File: config.mk
export PLATFORM = asap7
export DESIGN_NAME = tick_rate_ctrl
export DESIGN_NICKNAME = d
export VERILOG_FILES = /design/src/rtl/tick_rate_ctrl.sv
export SDC_FILE = /design/constraint.sdc
export NUM_CORES = 1
export LEC_CHECK = 0
export BUFFER_PORTS_ARGS = -buffer_cell BUFx4_ASAP7_75t_R
export CAP_MARGIN = 40
export CORE_MARGIN = 2
export CORE_UTILIZATION = 30
export CORNER = BC
export DETAILED_ROUTE_END_ITERATION = 10
export PLACE_DENSITY = 0.58
export SYNTH_ARGS = -nofsm -noshare
export SYNTH_HDL_FRONTEND = slang
export SYNTH_SLANG_ARGS = --single-unit
File: constraint.sdc
# times in ps, capacitances in fF
create_clock -name clk_ht -period 330 [get_ports clk_ht]
set_input_delay 16.5 -clock clk_ht [delete_from_list [all_inputs] [get_ports clk_ht]]
set_output_delay 16.5 -clock clk_ht [all_outputs]
set_load 2 [all_outputs]
File: src/rtl/tick_rate_ctrl.sv
`default_nettype none
// ============================================================================
// Module   : tick_rate_ctrl
// Brief    : Run/stop tick generator whose period is reprogrammed through a
//            four-phase req/ack handshake. Changes take effect only at a
//            period boundary. Optional square-wave output: TICK_SQ_EN.
// Revision : 1.0
// ============================================================================
module tick_rate_ctrl #(
  parameter int CLK_HZ = 125_000_000,
  parameter int CNT_W  = 28
) (
  input  logic             clk_ht,
  input  logic             rst_n,
  input  logic             run,
  input  logic [CNT_W-1:0] cfg_div,
  input  logic             cfg_req,
  output logic             cfg_ack,
  output logic             cfg_err,
  output logic             tick,
`ifdef TICK_SQ_EN
  output logic             sq_out,
`endif
  output logic             busy
);

  typedef enum logic [1:0] {
    IDLE = 2'd0,
    RUN  = 2'd1,
    PEND = 2'd2
  } state_t;

  localparam logic [CNT_W-1:0] c_per_rst = CNT_W'(CLK_HZ);
  localparam logic [CNT_W-1:0] c_one     = CNT_W'(1);
  localparam logic [CNT_W-1:0] c_two     = CNT_W'(2);

  state_t           r_state, w_state_d;
  logic [CNT_W-1:0] r_cnt, w_cnt_d;
  logic [CNT_W-1:0] r_per, w_per_d;
  logic [CNT_W-1:0] r_pend, w_pend_d;
  logic             r_tick, w_tick_d;
  logic             r_ack, w_ack_d;
  logic             r_err, w_err_d;
  logic             w_wrap, w_accept, w_valid;

  assign w_wrap   = (r_cnt == (r_per - c_one));
  // PEND blocks new requests: only one period change may be in flight.
  assign w_accept = cfg_req && !r_ack && (r_state != PEND);
  assign w_valid  = (cfg_div >= c_two);

  always_comb begin
    w_state_d = r_state;
    w_cnt_d   = '0;
    w_tick_d  = 1'b0;
    w_per_d   = r_per;
    w_pend_d  = r_pend;
    w_ack_d   = r_ack;
    w_err_d   = r_err;

    if (r_ack && !cfg_req) begin
      w_ack_d = 1'b0;
    end

    case (r_state)
      IDLE: begin
        if (w_accept) begin
          w_ack_d = 1'b1;
          w_err_d = !w_valid;
          if (w_valid) begin
            w_per_d = cfg_div;
          end
        end
        if (run) begin
          w_state_d = RUN;
        end
      end
      RUN: begin
        if (!run) begin
          w_state_d = IDLE;
        end else begin
          if (w_wrap) begin
            w_tick_d = 1'b1;
          end else begin
            w_cnt_d = r_cnt + c_one;
          end
          if (w_accept) begin
            if (w_valid) begin
              w_pend_d  = cfg_div;
              w_state_d = PEND;
            end else begin
              w_ack_d = 1'b1;
              w_err_d = 1'b1;
            end
          end
        end
      end
      PEND: begin
        // Stopping while a change is pending still completes the handshake.
        if (!run) begin
          w_state_d = IDLE;
          w_per_d   = r_pend;
          w_ack_d   = 1'b1;
          w_err_d   = 1'b0;
        end else if (w_wrap) begin
          w_tick_d  = 1'b1;
          w_per_d   = r_pend;
          w_ack_d   = 1'b1;
          w_err_d   = 1'b0;
          w_state_d = RUN;
        end else begin
          w_cnt_d = r_cnt + c_one;
        end
      end
      default: begin
        w_state_d = IDLE;
      end
    endcase
  end

  always_ff @(posedge clk_ht or negedge rst_n) begin
    if (!rst_n) begin
      r_state <= IDLE;
      r_cnt   <= '0;
      r_per   <= c_per_rst;
      r_pend  <= c_per_rst;
      r_tick  <= 1'b0;
      r_ack   <= 1'b0;
      r_err   <= 1'b0;
    end else begin
      r_state <= w_state_d;
      r_cnt   <= w_cnt_d;
      r_per   <= w_per_d;
      r_pend  <= w_pend_d;
      r_tick  <= w_tick_d;
      r_ack   <= w_ack_d;
      r_err   <= w_err_d;
    end
  end

`ifdef TICK_SQ_EN
  logic r_sq;

  // Computed from next-state values so the wave is aligned with r_cnt.
  always_ff @(posedge clk_ht or negedge rst_n) begin
    if (!rst_n) begin
      r_sq <= 1'b0;
    end else begin
      r_sq <= (w_state_d != IDLE) && (w_cnt_d < (w_per_d >> 1));
    end
  end

  assign sq_out = r_sq;
`endif

  assign cfg_ack = r_ack;
  assign cfg_err = r_err;
  assign tick    = r_tick;
  assign busy    = (r_state != IDLE);

endmodule
`default_nettype wire

* Yosys cells after proc, flatten, opt, wreduce, memory -nomap -nowiden
Cells that the tools add are included.
** Word-level totals
- Register bits :: 89
- Bits of input ports :: 32
- Output and inout bits :: 4
- Logic and storage cells :: 71
** Operators by class
- $add $sub $neg :: 2
- Order comparisons :: 1
- Equality and inequality tests :: 13
- Mux-type cells :: 33
- Reductions and logical operators :: 15
** Operators by type and width (count)
- 28-bit two-way mux :: 7
- 28-bit case mux with 2 select lines :: 1
- 28-bit by 1-bit adder with 28-bit output (second input constant) :: 1
- 28-bit == test :: 1
- 28-bit by 2-bit greater-or-equal comparator with 1-bit output (second input constant) :: 1
- 28-bit by 1-bit subtractor with 28-bit output (second input constant) :: 1
- 1-bit two-way mux :: 16
- 2-bit != test (second input constant) :: 7
- 2-bit two-way mux :: 6
- 4-bit AND reduction :: 3
- 3-bit != test (second input constant) :: 3
- 1-bit case mux with 3 select lines :: 2
- 2-bit case mux with 3 select lines :: 1
- 6-bit AND reduction :: 1
- 2-bit nonzero test :: 2
- 1-bit logical AND :: 3
- 1-bit logical NOT :: 3
- 3-bit nonzero test :: 1
- 2-bit by 1-bit == test with 1-bit output (second input constant) :: 1
- 2-bit == test (second input constant) :: 1
- 2-bit logical NOT :: 1
- 2-bit OR reduction :: 1

* Logic depth before layout (Yosys ltp)
Gate-level depths: netlist of the first run.
- Word-level depth :: 7
- Mapped depth :: 12
- Mapped depth without buffers :: 8

* Least setup slack after synthesis of the first run
OpenSTA, ideal clock, no wires.
- Path kind :: reg-to-reg
- Start point :: register r_cnt[0]
- End point :: register r_cnt[27]
- Setup time :: 14.6 ps
- Arrival :: 337.1 ps
- Data required time :: 315.4 ps
- Path slack :: -21.7 ps
- Stages on the path, launching flop included :: 10
- Period minus slack after synthesis :: 351.7 ps
- Cell sequence :: DFFASRHQNx1 -> BUFx4f -> OR5x1 -> OR5x1 -> OR4x1 -> OR4x1 -> OR5x1 -> OR4x1 -> XOR2x2 -> AND2x4
** Between the ends
- Word-level cells in the longest chain between the ends :: 4
** RTL lines
- from (decl) :: line 38 : logic [CNT_W-1:0] r_cnt, w_cnt_d;
- from (signal assigned) :: line 131 : r_cnt <= w_cnt_d;
- 28-bit by 1-bit adder with 28-bit output or 28-bit == test (tied branches) :: line 84, 111, 46
- 28-bit two-way mux * :: line 81, 104
- 28-bit two-way mux * :: line 78 : if (!run) begin
- 28-bit two-way mux *
- net w_cnt_d[27] :: line 38
The timed path passes the listed nets; every way through them passes the cells marked *.
A chain may end at the register's enable or synchronous reset.

* Worst setup path after layout of the first run
- Start point :: register r_per[0]
- End point :: register r_per[2]
** Between the ends
- Word-level cells in the longest chain between the ends :: 4
** RTL lines
- from (decl) :: line 39 : logic [CNT_W-1:0] r_per, w_per_d;
- from (signal assigned) :: line 124 : r_per <= c_per_rst;
- from (signal assigned) :: line 132 : r_per <= w_per_d;
- 28-bit by 1-bit subtractor with 28-bit output :: line 46 : assign w_wrap = (r_cnt == (r_per - c_one));
- 28-bit == test :: line 46
- 3-bit != test (no line)
- 4-bit AND reduction (no line)
Every way passes these cells.

==> results of run 1 <==
-- critical path: cells and delay by family (launching register included) --
family / cells / cell delay (ps)
simple gates: 6 / 183
buf+inv: 1 / 27
compound gates: 1 / 15
xor+xnor: 1 / 21
flops: 1 / 45
-- area by class of cell --
type	count	area [um^2]	area share (%)
clock buffer	11	1.33	1.35
clock inverter	3	0.496	0.506
tap	118	3.44	3.51
inverter	21	0.919	0.937
tie	89	3.89	3.97
sequential	89	33.7	34.4
timing repair buffer	134	11.6	11.8
multi-input combinational	406	42.6	43.5
-- layer usage --
| layer | GRT usage, % | vias to the layer above | share of wire [%] |
|---|---|---|---|
| M1 | - | 2230 | - |
| M2 | 12.0 | 3242 | 46 |
| M3 | 8.80 | 181 | 46 |
| M4 | 1.19 | 20 | 5.5 |
| M5 | 1.20 | 0 | 1.8 |
| M6 | 0 | 0 | 0 |
| M7 | 0 | - | 0 |
-- synthesized netlist by cell type --
cell type	n	area, um^2
AND2x2	19	1.66
AND2x4	1	0.146
AND3x1	39	3.41
AND4x1	18	1.84
AND5x1	8	0.933
AO211x2	1	0.233
AO21x1	63	5.51
AO22x1	2	0.262
AO32x1	1	0.117
AOI211x1	2	0.350
AOI21x1	28	3.27
AOI22x1	1	0.146
BUFx2	32	2.33
BUFx3	1	0.0875
BUFx4f	1	0.117
DFFASRHQNx1	89	33.7
INVx1	21	0.919
MAJx2	1	0.131
NAND2x1	16	1.40
NAND3x1	5	0.802
NOR2x1	62	5.42
NOR3x1	3	0.481
OA211x2	3	0.350
OA21x2	28	2.86
OA31x2	1	0.219
OAI21x1	14	1.63
OAI22x1	2	0.292
OR2x2	11	0.962
OR3x1	19	1.66
OR4x1	9	0.919
OR5x1	6	0.700
TIEHIx1	1	0.0437
XNOR2x2	14	2.25
XOR2x2	29	4.65
-- per-stage QoR --
| step | cells | total power [mW] | hold WS, ps | instance area [um^2] | setup WS (ps) |
|---|---|---|---|---|---|
| after floorplan | 639 | 0.879 | -9.29 | 83.8 | -13.0 |
| after global placement | 798 | 0.978 | 38.0 | 91.9 | 17.8 |
| after detailed placement | 798 | 0.980 | 38.1 | 91.9 | 15.9 |
| after CTS | 871 | 1.24 | 5.19 | 98.0 | 12.1 |
| after global routing | 871 | 1.28 | 4.16 | 98.1 | 3.59 |
| final | 871 | 1.23 | -0.556 | 98.1 | 13.4 |
-- cell families after synthesis --
logic type / Yosys count
compound gates: 146
xor+xnor: 43
fa+ha+maj: 1
buf+inv: 55
flops: 89
other cells: 1
simple gates: 216
-- layout by cell type, fill, tap and decap left out, types with 3 or more instances in the layout --
master and n:
NAND3x1 5, OAI21x1 14, BUFx2 59, BUFx3 36, OA21x2 28, OA211x2 3
AND5x1 8, AOI21x1 28, OR3x1 19, AND4x1 16, AND2x2 19, DFFASRHQNx1 89
XNOR2x2 14, NAND2x1 16, OR5x1 6, TIEHIx1 89, OR2x2 11, BUFx6f 4
OR4x1 9, NOR2x1 62, AO21x1 63, XOR2x2 29, INVx1 21, BUFx4 44
NOR3x1 3, AND3x1 39
-- worst max-delay path by stage --
stage                      endpoint  slack, ps  cells after the start
after floorplan           r_cnt[27]        -13                      9
after global placement     r_cnt[1]         18                      9
after detailed placement   r_cnt[1]         16                      9
after CTS                  r_cnt[1]         12                      9
after global routing       r_per[2]          4                      9
final                      r_per[2]         13                      9
-- power by group through the flow --
stage                     clock network [mW]  logic (mW)  registers (mW)
after floorplan                            0       0.341           0.539
after global placement                     0       0.442           0.536
after detailed placement                   0       0.443           0.536
after CTS                              0.254       0.459           0.526
after global routing                   0.266       0.479           0.533
final                                  0.250       0.458           0.526
-- flip-flops by register name, summed over array words and instances (netlist names) --
signal / flops
r_per: 28
r_pend: 28
cfg_err: 1
r_state: 2
tick: 1
r_cnt: 28
cfg_ack: 1
-- what timing repair did --
item / 4_1_cts / 5_1_grt
hold buffers: 59 / 0
endpoints found under the hold margin: 34 / 0
endpoints found under the setup margin: 0 / 1
resized for setup: 0 / 1
setup buffers: 0 / 0
==> results.toml, run 1 <==
[clock_network]
tritoncts = "built"
clk_latency_ps = 49
cts.path.max_buffers = 2
h-tree-depth = 3
cts_buffers = 9
clk_pin_slew_worst_paths_ps = 21
clockRootBuffer = "BUFx4"
clkSinkCount = 89

[global_routing]
track_usage_pct = 4.74
grt_overflow = 0
grt_pass1_wl_um = 2590
grt_pass1_vias = 5133
grt_max_degree = 90

[final_layout]
final.fill_count = 1273
drive_above_1_share_pct = 34.3
nets = 782
syn2layout_area_growth_pct = 22.8
antenna_cells = 0
post-route-util_pct = 37.9

[route]
num_vias = 5673
drt-total-wl_um = 1590
vias_per_cell = 6.51
wl_per_cell_um = 1.83
m2_length_um = 737
drt_iter0_drc = 116
drt_first_pass_iters = 4
m3_length_um = 739
ant_nets = 0
drc = 0
wl_m4_um = 87

[setup_path]
r2r_start = "r_per[0]"
path_max_fanout = 24
worstRegToRegCells = 9
worstSetupEndpointType = "flop"
critical_path_class = "reg2reg"
critical-path-slowest-cell = "DFFASRHQNx1"
r2r-end = "r_per[2]"
cp.required_ps = 365
slowest_delay_ps = 45
startpoint = "r_per[0]"
setup.worst_path.start_class = "flop"
path_cells = "AND4x2 -> AND4x2 -> AND3x1 -> XNOR2x2 -> AND5x1 -> AND5x1 -> NOR2x1 -> BUFx6f -> OAI21x1"
rrSetupSlack_ps = 13
cp.arrival_ps = 351

[timing]
whs_ps = -0.556
worst_pin_slew_ps = 269
setup_tns_ps = 0
hold_viol_final = 1
max_slew_margin_pct = 15.8
skew_ps = 3.36
fmax_ghz = 3.16
fin_crit_ps = 317
rsz0062_at_grt = "false"
slew_viol_final = 0
timing.final.crit_share_pct = 96.0
finalSetupViolCount = 0

[synth]
synth_compound_area_share_pct = 19.1
synth_comb_area_leader = "simple AND/OR/NAND/NOR gates"
synth-seq-cells = 89
synthAdderAreaFrac_pct = 0.164
post_synth_num_cell_types = 34
syn_avg_cell_area_um2 = 0.145
syn_area_um2 = 79.8
yosysSeqAreaShare_pct = 42.3
syn_inst = 551
synth_xor_area_share_pct = 8.64
yosys.area_share.simple_pct = 25.5
ys_warn_count = 1

[placed_design]
portBuffers = 35
gp_congestion = 0.541
dpl.hpwl_um = 1170

[floorplanning]
die_height_um = 20.3
fp.dieW_um = 20.3
rows = 59
die-area_um2 = 413
initial_core_util_pct = 30.8
design.core.area_um2 = 259
io_pins = 36

[power_and_ir_drop]
peakVddDrop_uv = 3530
p_int_mw = 0.810
powerDensity_nw_per_um2 = 12600
clockPowerShare_pct = 20.3
p_sw_share_pct = 34.4
p_leak_nw = 51.0
seqPwrFrac_pct = 42.6
power_switching_mw = 0.425
pwr-share-comb_pct = 37.1

[flow_run]
drv_cap = 0

[run_status]
status = "finished with violations"
violations = "hold timing"

[worst_hold_path]
hp-class = "in2async"
(Power assumes the default switching activity.)
==> run 2: changes to the inputs <==
--- a/config.mk
+++ b/config.mk
@@ -5,11 +5,12 @@
 export SDC_FILE = /design/constraint.sdc
 export NUM_CORES = 1
 export LEC_CHECK = 0
-export BUFFER_PORTS_ARGS = -buffer_cell BUFx4_ASAP7_75t_R
+export BUFFER_PORTS_ARGS = -buffer_cell BUFx2_ASAP7_75t_R
 export CAP_MARGIN = 40
 export CORE_MARGIN = 2
 export CORE_UTILIZATION = 30
 export CORNER = BC
+export CTS_BUF_LIST = BUFx16f_ASAP7_75t_R
 export DETAILED_ROUTE_END_ITERATION = 10
 export PLACE_DENSITY = 0.58
 export SYNTH_ARGS = -nofsm -noshare
==> constraint.sdc (replaced) <==
# times in ps, capacitances in fF
create_clock -name clk_ht -period 280 [get_ports clk_ht]
set_input_delay 14 -clock clk_ht [delete_from_list [all_inputs] [get_ports clk_ht]]
set_output_delay 14 -clock clk_ht [all_outputs]
set_load 2 [all_outputs]
==> results.toml, run 2 (same netlist as run 1, synthesis figures left out) <==
[run_status]
status = "finished with violations"
violations = "setup timing"

[floorplanning]
die-area_um2 = 413
die_height_um = 20.3
design.core.area_um2 = 259
io_pins = 36
rows = 59
initial_core_util_pct = 30.8
fp.dieW_um = 20.3

[placed_design]
place_inst = 851
dpl_worst_slack_ps = -28.5
gp_congestion = 0.541
dpl.hpwl_um = 1240
portBuffers = 35

[setup_path]
rrSetupSlack_ps = -16
cp.arrival_ps = 319
crit_top_cell = "OR5x1"
worstSetupEndpointType = "flop"
path_cells = "OR5x1 -> OR5x1 -> OR4x1 -> OR4x1 -> OR5x1 -> BUFx3 -> OR3x1 -> NAND2x1 -> AND3x1"
endpoint = "r_cnt[26]"
startpoint = "r_cnt[4]"
setup.worst_path.start_class = "flop"
r2r-end = "r_cnt[26]"
slowest_delay_ps = 42
crit_family = "simple AND/OR/NAND/NOR gates"
r2r_start = "r_cnt[4]"
crit_buf_inv = 1
path_max_fanout = 4
critical-path-slowest-cell = "DFFASRHQNx1"
critical_path_class = "reg2reg"
path_depth = 9
cp.required_ps = 303
worstRegToRegCells = 9

[timing]
max_slew_margin_pct = 53.3
skew_ps = 4.40
timing.final.crit_share_pct = 106
timing.final.ws_setup_ps = -16.0
rsz0062_at_grt = "true"
slew_viol_final = 0
hold_viol_final = 0
worst_pin_slew_ps = 149
fmax_ghz = 3.38
fin_crit_ps = 296
setup_tns_ps = -508
finalSetupViolCount = 59

[final_layout]
syn2layout_area_growth_pct = 33.9
final.fill_count = 1275
nets = 840
top_regs = "r_cnt x28, r_pend x28, r_per x28"
drive_above_1_share_pct = 40.3
fin_cells = 931
mostFrequentLayoutCells = "89 x DFFASRHQNx1, 89 x TIEHIx1, 89 x BUFx3, 82 x BUFx2, 63 x AO21x1"
antenna_cells = 0

[global_routing]
grt_overflow = 0
grt_pass1_vias = 5301
grt_pass1_wl_um = 2680
track_usage_pct = 4.92
grt_max_degree = 58

[worst_hold_path]
hp-class = "in2async"

[route]
num_vias = 5835
drt-total-wl_um = 1680
wl_per_cell_um = 1.80
drc = 0
vias_per_cell = 6.27
m3_length_um = 818
drt_first_pass_iters = 4
ant_nets = 0
drt_iter0_drc = 121
wl_m4_um = 96
m2_length_um = 737

[clock_network]
tritoncts = "built"
cts_buffers = 9
cts.path.max_buffers = 2
h-tree-depth = 3
clk_pin_slew_worst_paths_ps = 11
clk_latency_ps = 40
clkSinkCount = 89
clockRootBuffer = "BUFx16f"

[power_and_ir_drop]
pwr-share-comb_pct = 35.8
peakVddDrop_uv = 5450
power_switching_mw = 0.576
p_sw_share_pct = 32.4
power.total_mw = 1.78
p_int_mw = 1.20
p_leak_nw = 60.7
seqPwrFrac_pct = 34.3
clockPowerShare_pct = 29.8
powerDensity_nw_per_um2 = 16700

[flow_run]
drv_cap = 0
## run 2: changes by cell type in the layout (fill, tap and decap cells not counted), sizes merged
cell and change:
BUF +56, CKINVDC +1, INV +3
## run 2: worst reg2reg max path, stage delays in order, from the launching register on
cell	delay [ps]
DFFASRHQNx1	42
OR5x1	38
OR5x1	36
OR4x1	35
OR4x1	30
OR5x1	31
BUFx3	17
OR3x1	24
NAND2x1	9
AND3x1	19
## run 2: metal layers
| metal | global-route usage, % | vias to the layer above | share of wire, % |
|---|---|---|---|
| M5 | 1.14 | 0 | 1.5 |
| M7 | 0 | - | 0 |
| M1 | - | 2348 | - |
| M6 | 0 | 0 | 0 |
| M4 | 1.28 | 25 | 5.7 |
| M3 | 9.70 | 202 | 49 |
| M2 | 11.8 | 3260 | 44 |
## run 2: worst min path at each step
stage	endpoint	slack, ps	cells past startpoint
floorplan	r_pend[11]	-12	0
global placement	cfg_ack	31	2
detailed placement	cfg_ack	31	2
CTS	r_pend[25]	0.06	3
global route	r_pend[17]	2	3
finish	r_pend[7]	2	2
## run 2: power groups by stage
stage | Combinational [mW] | Sequential, mW | Clock [mW]
3_5_place_dp | 0.596 | 0.620 | 0
5_1_grt | 0.668 | 0.618 | 0.552
3_3_place_gp | 0.594 | 0.619 | 0
4_1_cts | 0.632 | 0.612 | 0.537
6_report | 0.638 | 0.611 | 0.531
2_1_floorplan | 0.409 | 0.636 | 0
## run 2: through the flow
step                hold slack, ps  util [%]  instance area [um^2]
floorplan                    -11.8         -                  84.7
global placement              30.7      37.1                  96.1
detailed placement            31.1      37.1                  96.1
CTS                         0.0574      40.8                   106
global route                  1.65      41.3                   107
finish                        2.44      41.3                   107
## run 2: repair_timing
item / CTS / global route
setup buffers: 7 / 5
pin swaps: 22 / 23
hold endpoints to repair: 34 / 0
gates cloned: 3 / 2
gates resized for setup: 23 / 15
endpoints found under the setup margin: 59 / 60
hold buffers: 47 / 0
## run 2: cell type report
type / count / area [um^2] / area share [%]
multi-input combinational: 406 / 44.1 / 41.3
tap: 118 / 3.44 / 3.22
clock inverter: 7 / 1.06 / 0.996
timing repair buffer: 192 / 16.8 / 15.7
clock buffer: 9 / 2.89 / 2.70
sequential: 89 / 33.7 / 31.6
tie: 89 / 3.89 / 3.64
inverter: 21 / 0.919 / 0.859
==> run 3: changes to the inputs <==
--- a/config.mk
+++ b/config.mk
@@ -13,6 +13,7 @@
 export CTS_BUF_LIST = BUFx16f_ASAP7_75t_R
 export DETAILED_ROUTE_END_ITERATION = 10
 export PLACE_DENSITY = 0.58
+export RECOVER_POWER = 100
 export SYNTH_ARGS = -nofsm -noshare
 export SYNTH_HDL_FRONTEND = slang
 export SYNTH_SLANG_ARGS = --single-unit
==> results.toml, run 3 (same netlist as run 1, synthesis figures left out) <==
[run_status]
status = "finished with violations"
violations = "setup timing"

[clock_network]
tritoncts = "built"
clkSinkCount = 89
clk_pin_slew_worst_paths_ps = 11
clk_latency_ps = 39
clockRootBuffer = "BUFx16f"
cts.path.max_buffers = 2
h-tree-depth = 3
cts_buffers = 9

[placed_design]
dpl.hpwl_um = 1240
portBuffers = 35
dpl_worst_slack_ps = -28.5
place_inst = 851
gp_congestion = 0.541

[power_and_ir_drop]
power_switching_mw = 0.575
p_leak_nw = 60.4
pwr-share-comb_pct = 35.8
p_int_mw = 1.20
seqPwrFrac_pct = 34.4
clockPowerShare_pct = 29.8
p_sw_share_pct = 32.4
powerDensity_nw_per_um2 = 16700
peakVddDrop_uv = 5450

[route]
vias_per_cell = 6.28
drt_iter0_drc = 112
num_vias = 5846
drc = 0
drt_first_pass_iters = 4
ant_nets = 0
m2_length_um = 734
drt-total-wl_um = 1680
wl_m4_um = 99
wl_per_cell_um = 1.80
m3_length_um = 818

[global_routing]
grt_overflow = 0
grt_pass1_wl_um = 2680
track_usage_pct = 4.92
grt_pass1_vias = 5301
grt_max_degree = 58

[timing]
slew_viol_final = 0
max_slew_margin_pct = 54.2
timing.final.ws_setup_ps = -16.1
hold_viol_final = 0
skew_ps = 4.46
timing.final.crit_share_pct = 106
whs_ps = 1.26
rsz0062_at_grt = "true"
finalSetupViolCount = 59
setup_tns_ps = -525
fmax_ghz = 3.38
fin_crit_ps = 296
worst_pin_slew_ps = 147

[floorplanning]
io_pins = 36
die-area_um2 = 413
fp.dieW_um = 20.3
initial_core_util_pct = 30.8
design.core.area_um2 = 259
die_height_um = 20.3
rows = 59

[final_layout]
seq_area_um2 = 33.7
final.fill_count = 1278
fin_cells = 931
nets = 840
mostFrequentLayoutCells = "89 x DFFASRHQNx1, 89 x TIEHIx1, 87 x BUFx2, 87 x BUFx3, 63 x AO21x1"
drive_above_1_share_pct = 40.3
top_regs = "r_cnt x28, r_pend x28, r_per x28"
antenna_cells = 0
multiInputGateArea_um2 = 44.1
syn2layout_area_growth_pct = 33.6

[setup_path]
cp.required_ps = 303
cp.arrival_ps = 319
path_max_fanout = 4
crit_family = "simple AND/OR/NAND/NOR gates"
crit_buf_inv = 1
r2r_start = "r_cnt[4]"
rrSetupSlack_ps = -16
critical_path_class = "reg2reg"
setup.worst_path.start_class = "flop"
startpoint = "r_cnt[4]"
crit_top_cell = "OR5x1"
critical-path-slowest-cell = "DFFASRHQNx1"
slowest_delay_ps = 42
path_cells = "OR5x1 -> OR5x1 -> OR4x1 -> OR4x1 -> OR5x1 -> BUFx3 -> OR3x1 -> NAND2x1 -> AND3x1"
worstSetupEndpointType = "flop"

[flow_run]
drv_cap = 0

[worst_hold_path]
hp-class = "in2async"
run 3: per-stage QoR:
step                      area, um^2  power, mW  utilization, %
after floorplan                 84.7       1.04               -
after global placement          96.1       1.21            37.1
after detailed placement        96.1       1.22            37.1
after CTS                        106       1.78            40.8
after global routing             107       1.84            41.2
final                            107       1.78            41.2
run 3: timing repair:
item	4_1_cts	5_1_grt
gates resized for setup	23	15
hold buffers	47	0
endpoints found under the hold margin	34	0
cloned	3	2
pin swaps	22	23
setup buffers	7	5
endpoints found under the setup margin	59	60
run 3: worst reg2reg max path, delay by kind of cell (launching register included):
family / cells / stage delay [ps]
AND/OR/NAND/NOR: 8 / 223
flip-flops: 1 / 42
buffers and inverters: 1 / 17
run 3: area by class of cell:
type	instances	share of cell area (%)
multi-input cells	406	41.4
flip-flops and latches	89	31.6
repair buffers	192	15.5
tie cells	89	3.65
well taps	118	3.23
clock buffers	9	2.71
clock inverters	7	0.998
inverters	21	0.861
run 3: path summary, 6_finish.rpt:
kind	endpoint	cells past startpoint
min	r_pend[7]	2
max reg2reg	r_cnt[26]	9
min in group clk_ht	r_pend[17]	3
max in group asynchronous	r_cnt[18]	4
max	r_cnt[26]	9
min reg2reg	r_per[27]	1
run 3: metal layers:
metal  global-route usage [%]  share of wire (%)  vias to the layer above
M1                          -                  -                     2348
M2                       11.8                 44                     3264
M3                       9.70                 49                      209
M4                       1.28                5.9                       25
M5                       1.14                1.5                        0
M6                          0                  0                        0
M7                          0                  0                        -
run 3: power by group through the flow:
stage                     combinational, mW  sequential, mW  clock, mW
after floorplan                       0.409           0.636          0
after global placement                0.594           0.619          0
after detailed placement              0.596           0.620          0
after CTS                             0.632           0.612      0.537
after global routing                  0.666           0.618      0.552
final                                 0.636           0.611      0.531
